## src/rtl/meas_spi_pkg.sv

```systemverilog
// Shared types and constants for the host-side measurement SPI reader.
package meas_spi_pkg;

    typedef enum logic [2:0] {
        ST_IDLE     = 3'd0,
        ST_CS_SETUP = 3'd1,
        ST_SHIFT    = 3'd2,
        ST_GAP      = 3'd3,
        ST_CS_HOLD  = 3'd4,
        ST_CS_GUARD = 3'd5
    } spi_state_e;

    // Opcode decoded by the slave-side main_ctrl as "read measurement count".
    localparam logic [7:0] CMD_READ_MEAS = 8'hA3;
    localparam int MEAS_BYTES = 3;
    localparam int MEAS_W     = 24;

    function automatic int max3(input int a, input int b, input int c);
        int m;
        m = (a > b) ? a : b;
        return (m > c) ? m : c;
    endfunction

endpackage

```

## src/rtl/meas_spi_master_sck_gen.sv

```systemverilog
// SCK divider: toggles spi_clk every CLK_DIV cycles while enabled, with edge strobes
// that coincide with the clk edge that performs the toggle.
module spi_sck_gen
    import meas_spi_pkg::*;
#(
    parameter int CLK_DIV = 6
) (
    input  logic clk_12mhz,
    input  logic rst_n,
    input  logic en,
    output logic spi_clk,
    output logic rise_stb,
    output logic fall_stb
);

    localparam int DIV_W = (CLK_DIV > 1) ? $clog2(CLK_DIV) : 1;

    logic [DIV_W-1:0] div_cnt_r;
    logic             tc_s;

    assign tc_s     = en && (div_cnt_r == DIV_W'(CLK_DIV - 1));
    assign rise_stb = tc_s && !spi_clk;
    assign fall_stb = tc_s && spi_clk;

    // Half-period counter and SCK register; both park at zero when disabled.
    always_ff @(posedge clk_12mhz or negedge rst_n) begin
        if (!rst_n) begin
            div_cnt_r <= {DIV_W{1'b0}};
            spi_clk   <= 1'b0;
        end else if (!en) begin
            div_cnt_r <= {DIV_W{1'b0}};
            spi_clk   <= 1'b0;
        end else if (tc_s) begin
            div_cnt_r <= {DIV_W{1'b0}};
            spi_clk   <= ~spi_clk;
        end else begin
            div_cnt_r <= div_cnt_r + DIV_W'(1);
        end
    end

endmodule

```

## src/rtl/meas_spi_master.sv

```systemverilog
// Host-side SPI mode-0 master: sends one command byte, then reads NUM_BYTES data
// bytes (LSB byte first) and presents them as one word with a one-cycle strobe.
module meas_spi_master
    import meas_spi_pkg::*;
#(
    parameter int CLK_DIV   = 6,
    parameter int GAP_CYC   = 12,
    parameter int CS_IDLE   = 6,
    parameter int NUM_BYTES = MEAS_BYTES
) (
    input  logic                   clk_12mhz,
    input  logic                   rst_n,
    input  logic                   start,
    input  logic [7:0]             cmd,
    output logic                   busy,
    output logic [8*NUM_BYTES-1:0] data_out,
    output logic                   data_valid,
    output logic                   spi_cs,
    output logic                   spi_clk,
    output logic                   spi_mosi,
    input  logic                   spi_miso
);

    localparam int CYC_W = $clog2(max3(CLK_DIV, GAP_CYC, CS_IDLE) + 1);
    localparam int BC_W  = $clog2(NUM_BYTES + 1);

    spi_state_e             state_r;
    logic [CYC_W-1:0]       cyc_cnt_r;
    logic [3:0]             bit_cnt_r;
    logic [BC_W-1:0]        byte_cnt_r;
    logic [6:0]             tx_sr_r;
    logic [7:0]             rx_sr_r;
    logic [8*NUM_BYTES-1:0] stage_r;
    logic                   rise_stb_s;
    logic                   fall_stb_s;
    logic                   accept_s;

    spi_sck_gen #(.CLK_DIV(CLK_DIV)) u_sck_gen (
        .clk_12mhz (clk_12mhz),
        .rst_n     (rst_n),
        .en        (state_r == ST_SHIFT),
        .spi_clk   (spi_clk),
        .rise_stb  (rise_stb_s),
        .fall_stb  (fall_stb_s)
    );

    // A start held through the last guard cycle is taken on that edge, so
    // back-to-back reads lose no extra cycle in IDLE.
    assign accept_s = start && ((state_r == ST_IDLE) ||
                      ((state_r == ST_CS_GUARD) && (cyc_cnt_r == CYC_W'(CS_IDLE - 1))));

    // Transaction sequencer, shift registers, staging and output registers.
    always_ff @(posedge clk_12mhz or negedge rst_n) begin
        if (!rst_n) begin
            state_r    <= ST_IDLE;
            cyc_cnt_r  <= {CYC_W{1'b0}};
            bit_cnt_r  <= 4'd0;
            byte_cnt_r <= {BC_W{1'b0}};
            tx_sr_r    <= 7'd0;
            rx_sr_r    <= 8'd0;
            stage_r    <= {(8*NUM_BYTES){1'b0}};
            spi_cs     <= 1'b1;
            spi_mosi   <= 1'b0;
            busy       <= 1'b0;
            data_out   <= {(8*NUM_BYTES){1'b0}};
            data_valid <= 1'b0;
        end else begin
            data_valid <= 1'b0;
            if (accept_s) begin
                state_r    <= ST_CS_SETUP;
                cyc_cnt_r  <= {CYC_W{1'b0}};
                bit_cnt_r  <= 4'd0;
                byte_cnt_r <= {BC_W{1'b0}};
                tx_sr_r    <= cmd[6:0];
                rx_sr_r    <= 8'd0;
                stage_r    <= {(8*NUM_BYTES){1'b0}};
                spi_cs     <= 1'b0;
                spi_mosi   <= cmd[7];
                busy       <= 1'b1;
            end else begin
                case (state_r)
                    ST_IDLE: begin
                        cyc_cnt_r <= {CYC_W{1'b0}};
                    end
                    ST_CS_SETUP: begin
                        if (cyc_cnt_r == CYC_W'(CLK_DIV - 1)) begin
                            cyc_cnt_r <= {CYC_W{1'b0}};
                            state_r   <= ST_SHIFT;
                        end else begin
                            cyc_cnt_r <= cyc_cnt_r + CYC_W'(1);
                        end
                    end
                    ST_SHIFT: begin
                        if (rise_stb_s) begin
                            rx_sr_r <= {rx_sr_r[6:0], spi_miso};
                        end
                        if (fall_stb_s) begin
                            if (bit_cnt_r == 4'd7) begin
                                // Byte done; every byte after the command shifts out zeros.
                                bit_cnt_r <= 4'd0;
                                tx_sr_r   <= 7'd0;
                                spi_mosi  <= 1'b0;
                                for (int i = 0; i < NUM_BYTES; i++) begin
                                    if (byte_cnt_r == BC_W'(i + 1)) begin
                                        stage_r[8*i +: 8] <= rx_sr_r;
                                    end
                                end
                                if (byte_cnt_r == BC_W'(NUM_BYTES)) begin
                                    byte_cnt_r <= {BC_W{1'b0}};
                                    state_r    <= ST_CS_HOLD;
                                end else begin
                                    byte_cnt_r <= byte_cnt_r + BC_W'(1);
                                    state_r    <= ST_GAP;
                                end
                            end else begin
                                bit_cnt_r <= bit_cnt_r + 4'd1;
                                tx_sr_r   <= {tx_sr_r[5:0], 1'b0};
                                spi_mosi  <= tx_sr_r[6];
                            end
                        end
                    end
                    ST_GAP: begin
                        if (cyc_cnt_r == CYC_W'(GAP_CYC - 1)) begin
                            cyc_cnt_r <= {CYC_W{1'b0}};
                            state_r   <= ST_SHIFT;
                        end else begin
                            cyc_cnt_r <= cyc_cnt_r + CYC_W'(1);
                        end
                    end
                    ST_CS_HOLD: begin
                        if (cyc_cnt_r == CYC_W'(CLK_DIV - 1)) begin
                            cyc_cnt_r  <= {CYC_W{1'b0}};
                            state_r    <= ST_CS_GUARD;
                            spi_cs     <= 1'b1;
                            data_out   <= stage_r;
                            data_valid <= 1'b1;
                        end else begin
                            cyc_cnt_r <= cyc_cnt_r + CYC_W'(1);
                        end
                    end
                    ST_CS_GUARD: begin
                        if (cyc_cnt_r == CYC_W'(CS_IDLE - 1)) begin
                            cyc_cnt_r <= {CYC_W{1'b0}};
                            state_r   <= ST_IDLE;
                            busy      <= 1'b0;
                        end else begin
                            cyc_cnt_r <= cyc_cnt_r + CYC_W'(1);
                        end
                    end
                    default: begin
                        state_r   <= ST_IDLE;
                        cyc_cnt_r <= {CYC_W{1'b0}};
                        spi_cs    <= 1'b1;
                        busy      <= 1'b0;
                    end
                endcase
            end
        end
    end

endmodule

```

## config.mk

```make
export PLATFORM = ihp-sg13g2
export DESIGN_NAME = meas_spi_master
export DESIGN_NICKNAME = d
export VERILOG_FILES = /design/src/rtl/meas_spi_pkg.sv /design/src/rtl/meas_spi_master_sck_gen.sv /design/src/rtl/meas_spi_master.sv
export SDC_FILE = /design/constraint.sdc
export NUM_CORES = 1
export LEC_CHECK = 0
export BUFFER_PORTS_ARGS = -buffer_cell sg13g2_buf_4
export CAP_MARGIN = 30
export CORE_MARGIN = 30
export CORE_UTILIZATION = 52
export CTS_CLUSTER_DIAMETER = 100
export DETAILED_ROUTE_END_ITERATION = 8
export GPL_TIMING_DRIVEN = 0
export PLACE_DENSITY = 0.79
export SLEW_MARGIN = 25
export SYNTH_ARGS = -nofsm -noshare
export SYNTH_HDL_FRONTEND = slang
export SYNTH_SLANG_ARGS = --single-unit
```

## constraint.sdc

```tcl
create_clock -name clk_12mhz -period 1.2 [get_ports clk_12mhz]
set_input_delay 0.06 -clock clk_12mhz [delete_from_list [all_inputs] [get_ports clk_12mhz]]
set_output_delay 0.06 -clock clk_12mhz [all_outputs]
set_load 0.1 [all_outputs]
```

==> run metrics, run 1 <==
status=complete, but fails checks; failing checks=fanout limit, setup timing; Clk pin slew, worst setup/hold paths=40 ps; wl on Metal2=8040 µm; routed vias=3208; Yosys reg bits=84; final core utilization=70.1%; Post-layout nets=506; Die Span X=176 µm; DR vias/cell=6.37; pwr dens=831 mW/mm²; Root Buffer=buf_4; worst path bufs/invs=3; H-Tree Level Count=4; unrepaired setup endpoints after global routing=true; most frequent cell after synthesis=dfrbpq_1; Max VDD drop=7.95 mV; Post-Route WL=14700 µm; Final Non-Filler Cells=504; synthesized area=0.00701 mm²; Setup Skew=6.62 ps; DR WL Metal3=5890 µm; placed cell areas=0.00783 mm²; GRT Resource Usage Total=6.06%; IO Count=41; total of max-cap violations=0; WS Path Type=reg -> reg; Synth top area share=58.7%; crit path DAT=1470 ps; delay-heaviest family, CP=simple AND/OR/NAND/NOR gates; Hold WC Path Type=in -> async; CTS tree=done; Synth cell types=27; PortBufs=40; WP data required=1420 ps; initial antenna violation count=0; synthesized instance count=354; CP max stage cell=dfrbpq_2; P_leak=328 nW; syn nets=366; DRC=0; pins over their fanout limit=1; Slew headroom=90.1%; top post-synthesis cells by count=84 x dfrbpq_1, 47 x nand2_1, 40 x mux2_1; Hold Fails Final Rpt=0; Synth area leader=dfrbpq_1; 1st-pass router iterations=4; num rows=30; RD Place Congestion=0.493; Area Growth Syn to Fin=31.0%; starting DRC count in detailed routing=166; vias in the first global route=3115; Synth Area per Inst=19.8 µm²; startpoint type of the worst setup path=flip-flop; wire length on Metal4=744 µm; Inst Count DP=426; Worst setup EP type=flip-flop; average wire per standard cell=29.1 µm; CP peak stage delay=210 ps; setup ws final=-49.8 ps; Ys Warns=1; Final Cycle Share=104%; Vert. Die Dim=176 µm; Clock Latency Late Sink=340 ps; worst slew pin tran=248 ps; crit-path cells=nand3_1 > buf_1 > nor3_2 > nand4_1 > buf_4 > buf_16 > mux2_1 > nor2b_2; fraction of layout cells with a size suffix above 1=25.0%; HPWL Detailed=9540 µm; Tot Pwr=7.64 mW; grt total ovfl=0; sequential area share after synthesis=58.7%; first-pass GRT wire length=21300 µm; Sink Count=84; core area=0.0131 mm²; Routed Antenna Nets=0; top_reg_cell synth=dfrbpq_1; final-layout fill cell count=555; Max Clk Rate=800 MHz; antenna cells=0; die area=0.0310 mm²; total CTS buffers=17; top routing layer used=Metal4; final instance area=0.00919 mm²; Well Taps=0; Synth area leaders=dfrbpq_1 59%, mux2_1 10%, nand2_1 4.9%; Slew Limit Fails=0; Final setup viols=13; Starting Density=53.5%; crit path time final=1250 ps; Longest Clk Path Bufs=2; largest net degree at the start of global routing=17; critical path fanouts, max=8
## final timing paths
check	depth (start not counted)	slack, ps	start	to
setup reg to reg	8	-50	bit_cnt_r[1]	stage_r[22]
hold reg to reg	2	290	stage_r[2]	stage_r[2]
min in group clk_12mhz	3	280	cmd[5]	tx_sr_r[5]
hold / removal	3	230	rst_n	tx_sr_r[6]
max in group asynchronous	5	490	rst_n	data_out[20]
setup / recovery	8	-50	bit_cnt_r[1]	stage_r[22]
## worst register-to-register path, stage by stage (launching register included)
cell,delay [ps]
dfrbpq_2,210
nand3_1,150
buf_1,120
nor3_2,110
nand4_1,120
buf_4,120
buf_16,80
mux2_1,130
nor2b_2,100
## power breakdown
| group | internal [mW] | switching [mW] | total, mW |
|---|---|---|---|
| sequential | 4.44 | 0.284 | 4.73 |
| combinational | 0.520 | 0.621 | 1.14 |
| clock | 1.04 | 0.733 | 1.77 |
## state kept, by name, indices dropped and copies added (netlist names), 3 cells and up
| signal | flops |
|---|---|
| tx_sr_r | 7 |
| state_r | 3 |
| u_sck_gen.div_cnt_r | 3 |
| data_out | 24 |
| bit_cnt_r | 4 |
| stage_r | 24 |
| rx_sr_r | 8 |
| cyc_cnt_r | 4 |
## kinds of logic (layout without fill, tap and decap cells)
kind of cell | after synthesis | count (layout) | share of synthesized area (%)
xor gates and xnor gates | 6 | 6 | 1.24
AOI/OAI and AO/OA | 58 | 58 | 8.17
and+or+nand+nor | 138 | 138 | 17.4
buffers and inverters | 28 | 178 | 4.14
muxes | 40 | 40 | 10.3
DFF | 84 | 84 | 58.7
## per-stage QoR
stage          hold slack [ps]  setup TNS (ps)  worst slack (ps)
2_1_floorplan              156               0              8.91
3_3_place_gp               233           -5000              -169
3_5_place_dp               238          -22040              -561
4_1_cts                    199               0             0.860
5_1_grt                    209           -1820             -96.7
6_report                   225            -402             -49.8
## repair_timing
| action | in CTS | in global routing |
|---|---|---|
| pin swaps | 13 | 20 |
| endpoints found under the setup margin | 75 | 67 |
| setup buffers | 26 | 20 |
| hold buffers | 10 | 0 |
| gates resized for setup | 45 | 38 |
| hold endpoints to repair | 10 | 0 |
## area by class of cell
cell class	count	area, µm²	share of cell area, %
flip-flops and latches	84	4140	45.0
multi-input cells	242	2670	29.0
repair buffers	124	1630	17.7
clock buffers	17	392	4.26
plain buffers	17	256	2.78
clock inverters	12	65.3	0.711
inverters	8	45.4	0.494
## cell usage in the layout, fill, tap and decap left out, types with 13 or more instances in the layout
cell type and count:
buf_1 55, nor2_1 17, dfrbpq_1 73, nor2b_1 14, buf_4 47, buf_8 30
nand2_1 44, a21oi_1 28, mux2_1 40, inv_1 19, o21ai_1 13
## metal layers
layer | GRT usage (%) | up-vias
Metal5 | 0 | -
Metal3 | 9.04 | 121
Metal1 | - | 1576
Metal4 | 0 | 0
Metal2 | 16.0 | 1511
(Power assumes the default switching activity.)
==> run 2: changes to the inputs <==
--- a/config.mk
+++ b/config.mk
@@ -11,7 +11,6 @@
 export CORE_UTILIZATION = 52
 export CTS_CLUSTER_DIAMETER = 100
 export DETAILED_ROUTE_END_ITERATION = 8
-export GPL_TIMING_DRIVEN = 0
 export PLACE_DENSITY = 0.79
 export SLEW_MARGIN = 25
 export SYNTH_ARGS = -nofsm -noshare
==> run metrics, run 2 (synthesis gave the netlist of run 1 again) <==
Root Buffer=buf_4; 1st-pass router iterations=4; vias in the first global route=2897; commonest non-fill, non-tap cell in the layout=dfrbpq_1; Crit Reg-Reg Endpoint=stage_r[15]; Routed Antenna Nets=0; IO Count=41; Sink Count=84; Tot Pwr=7.49 mW; Well Taps=0; Starting Density=53.5%; Setup Skew=4.03 ps; DR vias/cell=5.99; starting DRC count in detailed routing=129; status=complete, but fails checks; RD Place Congestion=0.490; largest net degree at the start of global routing=17; Int Pwr=5.93 mW; Post-Route WL=12300 µm; Hold Fails Final Rpt=0; Clock power frac=24.2%; Net Sw Frac=20.7%; CTS tree=done; Final Cycle Share=98.9%; fraction of layout cells with a size suffix above 1=19.5%; wl on Metal2=6680 µm; Net Sw Power=1.55 mW; critical path fanouts, max=8; final core utilization=66.2%; total CTS buffers=17; routed vias=2925; worst reg2reg path startpoint=bit_cnt_r[2]; Max VDD drop=15.5 mV; startpoint type of the worst setup path=flip-flop; Die Span X=176 µm; H-Tree Level Count=4; flop-to-flop setup slack=10 ps; Hold WC Path Type=in -> async; P_leak=343 nW; unrepaired setup endpoints after global routing=true; share of power burned in registers=62.4%; crit path time final=1190 ps; failing checks=fanout limit; wire length on Metal4=291 µm; commonest cells after routing, fill and taps aside=80 x dfrbpq_1, 52 x buf_1, 47 x nand2_1, 43 x buf_4, 40 x mux2_1; PortBufs=40; die area=0.0310 mm²; Longest Clk Path Bufs=2; total of max-cap violations=0; DR WL Metal3=5320 µm; Post-layout nets=487; crit path DAT=1400 ps; pins over their fanout limit=1; HPWL Detailed=8970 µm; Max Clk Rate=843 MHz; Clk pin slew, worst setup/hold paths=40 ps; worst slew pin tran=210 ps; Comb pwr share=13.5%; Vert. Die Dim=176 µm; Largest regs=data_out (24), stage_r (24), rx_sr_r (8); Worst setup EP type=flip-flop; GRT Resource Usage Total=5.30%; Slew Limit Fails=0; Area Growth Syn to Fin=23.8%; WP data required=1410 ps; Clock Latency Late Sink=340 ps; initial antenna violation count=0; grt total ovfl=0; Final setup viols=0; FF-to-FF path depth=7; WS Path Type=reg -> reg; average wire per standard cell=25.2 µm; num rows=30; DRC=0; antenna cells=0; first-pass GRT wire length=18700 µm; core area=0.0131 mm²; pwr dens=862 mW/mm²; Slew headroom=91.6%
## run 2: changes by cell type in the layout (fill, tap and decap cells not counted), moves of 4 or more
cell / before / now
buf_4: 47 / 43
buf_16: 5 / 0
dfrbpq_1: 73 / 80
a21oi_1: 28 / 32
dfrbpq_2: 11 / 4
buf_8: 30 / 23
a21oi_2: 4 / 0
## run 2: worst max-delay path by stage
stage | from | endpoint | slack (ps) | depth (start not counted)
floorplan | u_sck_gen.spi_clk | stage_r[15] | 9 | 6
global placement | bit_cnt_r[1] | stage_r[23] | 40 | 6
detailed placement | bit_cnt_r[1] | stage_r[17] | 10 | 6
CTS | u_sck_gen.div_cnt_r[1] | bit_cnt_r[2] | 5 | 7
global route | u_sck_gen.div_cnt_r[1] | tx_sr_r[1] | -60 | 8
finish | bit_cnt_r[2] | stage_r[15] | 10 | 7
## run 2: metal layers
| metal | vias to the layer above | global-route usage [%] | part of all wire [%] |
|---|---|---|---|
| Metal5 | - | 0 | 0 |
| Metal4 | 0 | 0.115 | 2.4 |
| Metal3 | 47 | 8.33 | 43 |
| Metal1 | 1535 | - | - |
| Metal2 | 1343 | 13.3 | 54 |
## run 2: power by group through the flow
| stage | logic [mW] | clock network (mW) | registers [mW] |
|---|---|---|---|
| 4_1_cts | 0.944 | 1.84 | 4.66 |
| 2_1_floorplan | 0.586 | 0 | 4.71 |
| 3_3_place_gp | 0.881 | 0 | 4.70 |
| 5_1_grt | 1.10 | 1.94 | 4.71 |
| 3_5_place_dp | 0.918 | 0 | 4.71 |
| 6_report | 1.01 | 1.81 | 4.67 |
## run 2: layout make-up
| cell class | instances | area, µm² |
|---|---|---|
| clock buffer | 20 | 414 |
| clock inverter | 12 | 65.3 |
| fill | 603 | 4430 |
| inverter | 8 | 43.5 |
| multi-input combinational | 242 | 2620 |
| sequential | 84 | 4120 |
| timing repair buffer | 122 | 1420 |
## run 2: critical path: stages, from the launching register on
cell and delay (ps):
dfrbpq_2 190, nand3_1 150, buf_1 120, nor2_2 60, nand4_1 130, buf_4 150, mux2_1 150, nor2b_2 100
## run 2: timing repair
item	CTS	global route
endpoints found under the hold margin	10	0
setup buffers	0	13
pin swaps	1	11
gates resized for setup	0	16
hold buffers	10	0
endpoints found under the setup margin	1	42
## run 2: stage by stage
step | hold slack [ps] | worst slack, ps | TNS (ps) | area, µm² | cells
global placement | 225 | 43.2 | 0 | 7880 | 433
floorplan | 156 | 8.91 | 0 | 7020 | 354
global route | 57.6 | -63.4 | -188 | 8690 | 488
CTS | 67.9 | 4.58 | 0 | 8520 | 475
finish | 72.8 | 13.4 | 0 | 8690 | 488
detailed placement | 229 | 12.1 | 0 | 7880 | 433
==> run 3: changes to the inputs <==
--- a/config.mk
+++ b/config.mk
@@ -11,7 +11,8 @@
 export CORE_UTILIZATION = 52
 export CTS_CLUSTER_DIAMETER = 100
 export DETAILED_ROUTE_END_ITERATION = 8
-export PLACE_DENSITY = 0.79
+export PLACE_DENSITY = 0.89
+export RECOVER_POWER = 100
 export SLEW_MARGIN = 25
 export SYNTH_ARGS = -nofsm -noshare
 export SYNTH_HDL_FRONTEND = slang
==> run metrics, run 3 (synthesis gave the netlist of run 1 again) <==
num rows=30; crit path time final=1140 ps; Area Growth Syn to Fin=20.4%; HPWL Detailed=9120 µm; final instance area=0.00844 mm²; Routed Antenna Nets=0; Max Clk Rate=877 MHz; Clock Latency Late Sink=330 ps; Hold WC Path Type=in -> reg; pre-CTS WS=-5.69 ps; average wire per standard cell=25.7 µm; crit path DAT=1360 ps; Setup Skew=3.34 ps; Final Cycle Share=95.0%; Well Taps=0; die area=0.0310 mm²; Max VDD drop=14.1 mV; worst slew pin tran=445 ps; startpoint type of the worst setup path=flip-flop; vias in the first global route=3034; CTS tree=done; PortBufs=40; Int Pwr=5.90 mW; DR vias/cell=6.19; failing checks=fanout limit; H-Tree Level Count=4; commonest non-fill, non-tap cell in the layout=buf_1; Die Span X=176 µm; Final setup viols=0; 1st-pass router iterations=4; Vert. Die Dim=176 µm; placed cell areas=0.00788 mm²; WP data required=1420 ps; total of max-cap violations=0; Longest Clk Path Bufs=2; initial antenna violation count=0; critical path fanouts, max=6; DRC=0; Hold Fails Final Rpt=0; starting DRC count in detailed routing=154; IO Count=41; Clk pin slew, worst setup/hold paths=30 ps; Root Buffer=buf_4; Net Sw Frac=20.8%; RD Place Congestion=0.500; pins over their fanout limit=1; P_leak=352 nW; share of power burned in registers=62.6%; setup ws final=59.5 ps; largest net degree at the start of global routing=17; antenna cells=0; Post-Route WL=12400 µm; routed vias=2997; Starting Density=53.5%; Largest regs=data_out (24), stage_r (24), rx_sr_r (8); Worst setup EP type=flip-flop; WS Path Type=reg -> reg; Slew Limit Fails=0; status=complete, but fails checks; Clock power frac=23.4%; Comb pwr share=14.0%; GRT Resource Usage Total=5.31%; first-pass GRT wire length=19100 µm; Net Sw Power=1.55 mW; total CTS buffers=17; commonest cells after routing, fill and taps aside=82 x buf_1, 80 x dfrbpq_1, 46 x nand2_1, 40 x mux2_1, 30 x a21oi_1; grt total ovfl=0; Sink Count=84; fraction of layout cells with a size suffix above 1=12.6%; pwr dens=883 mW/mm²; Post-layout nets=486; core area=0.0131 mm²; Slew headroom=82.3%
## run 3: cell count changes in the layout (fill, tap and decap cells not counted), moves of 2 or more
cell | previous run | this run
buf_1 | 52 | 82
buf_4 | 43 | 14
buf_2 | 14 | 9
a21oi_1 | 32 | 30
a21oi_2 | 0 | 2
## run 3: final cells by class
| type | count | area (µm²) |
|---|---|---|
| Sequential cell | 84 | 4120 |
| Clock inverter | 12 | 65.3 |
| Timing Repair Buffer | 121 | 1190 |
| Fill cell | 616 | 4680 |
| Inverter | 8 | 43.5 |
| Multi-Input combinational cell | 242 | 2630 |
| Clock buffer | 17 | 392 |
## run 3: metrics by stage
| stage | power [mW] | std cells | utilization (%) | hold slack [ps] | TNS [ps] |
|---|---|---|---|---|---|
| finish | 7.45 | 484 | 64.4 | 291 | 0 |
| floorplan | 5.30 | 354 | - | 156 | 0 |
| global placement | 5.58 | 435 | 60.1 | 228 | 0 |
| CTS | 7.43 | 475 | 64.9 | 254 | 0 |
| detailed placement | 5.65 | 435 | 60.1 | 240 | -5.69 |
| global route | 7.75 | 484 | 64.4 | 251 | -535 |
## run 3: path summary, 6_finish.rpt
check                                       start  slack, ps  cells past startpoint      endpoint
max reg2reg                u_sck_gen.div_cnt_r[1]         60                      7    tx_sr_r[2]
max in group asynchronous                   rst_n        250                      4  bit_cnt_r[3]
min in group asynchronous                   rst_n        390                      2    stage_r[9]
min reg2reg                            stage_r[3]        300                      2    stage_r[3]
min                                        cmd[2]        290                      3    tx_sr_r[2]
max                        u_sck_gen.div_cnt_r[1]         60                      7    tx_sr_r[2]
## run 3: timing repair
action,in CTS,in global routing
setup endpoints to repair,2,43
gates resized for setup,1,21
hold buffers,11,0
endpoints found under the hold margin,13,0
setup buffers,0,9
pin swaps,0,12
## run 3: power by group through the flow
stage / Clock, mW / Combinational, mW / Sequential [mW]
2_1_floorplan: 0 / 0.586 / 4.71
3_3_place_gp: 0 / 0.888 / 4.69
3_5_place_dp: 0 / 0.939 / 4.71
4_1_cts: 1.79 / 0.974 / 4.66
5_1_grt: 1.90 / 1.15 / 4.71
6_report: 1.74 / 1.04 / 4.67
## run 3: critical path, cell delays in order (launching register included)
cell,delay (ps)
dfrbpq_1,170
nand3b_1,140
buf_2,110
nor3_2,160
buf_2,150
nand3b_1,120
a21oi_2,90
a21o_1,80
## run 3: metal layers
metal | track usage (%) | wire [µm] | up-vias | part of all wire, %
Metal5 | 0 | 19 | - | 0.15
Metal1 | - | - | 1539 | -
Metal3 | 8.56 | 5210 | 105 | 42
Metal4 | 0 | 641 | 3 | 5.2
Metal2 | 13.2 | 6550 | 1350 | 53
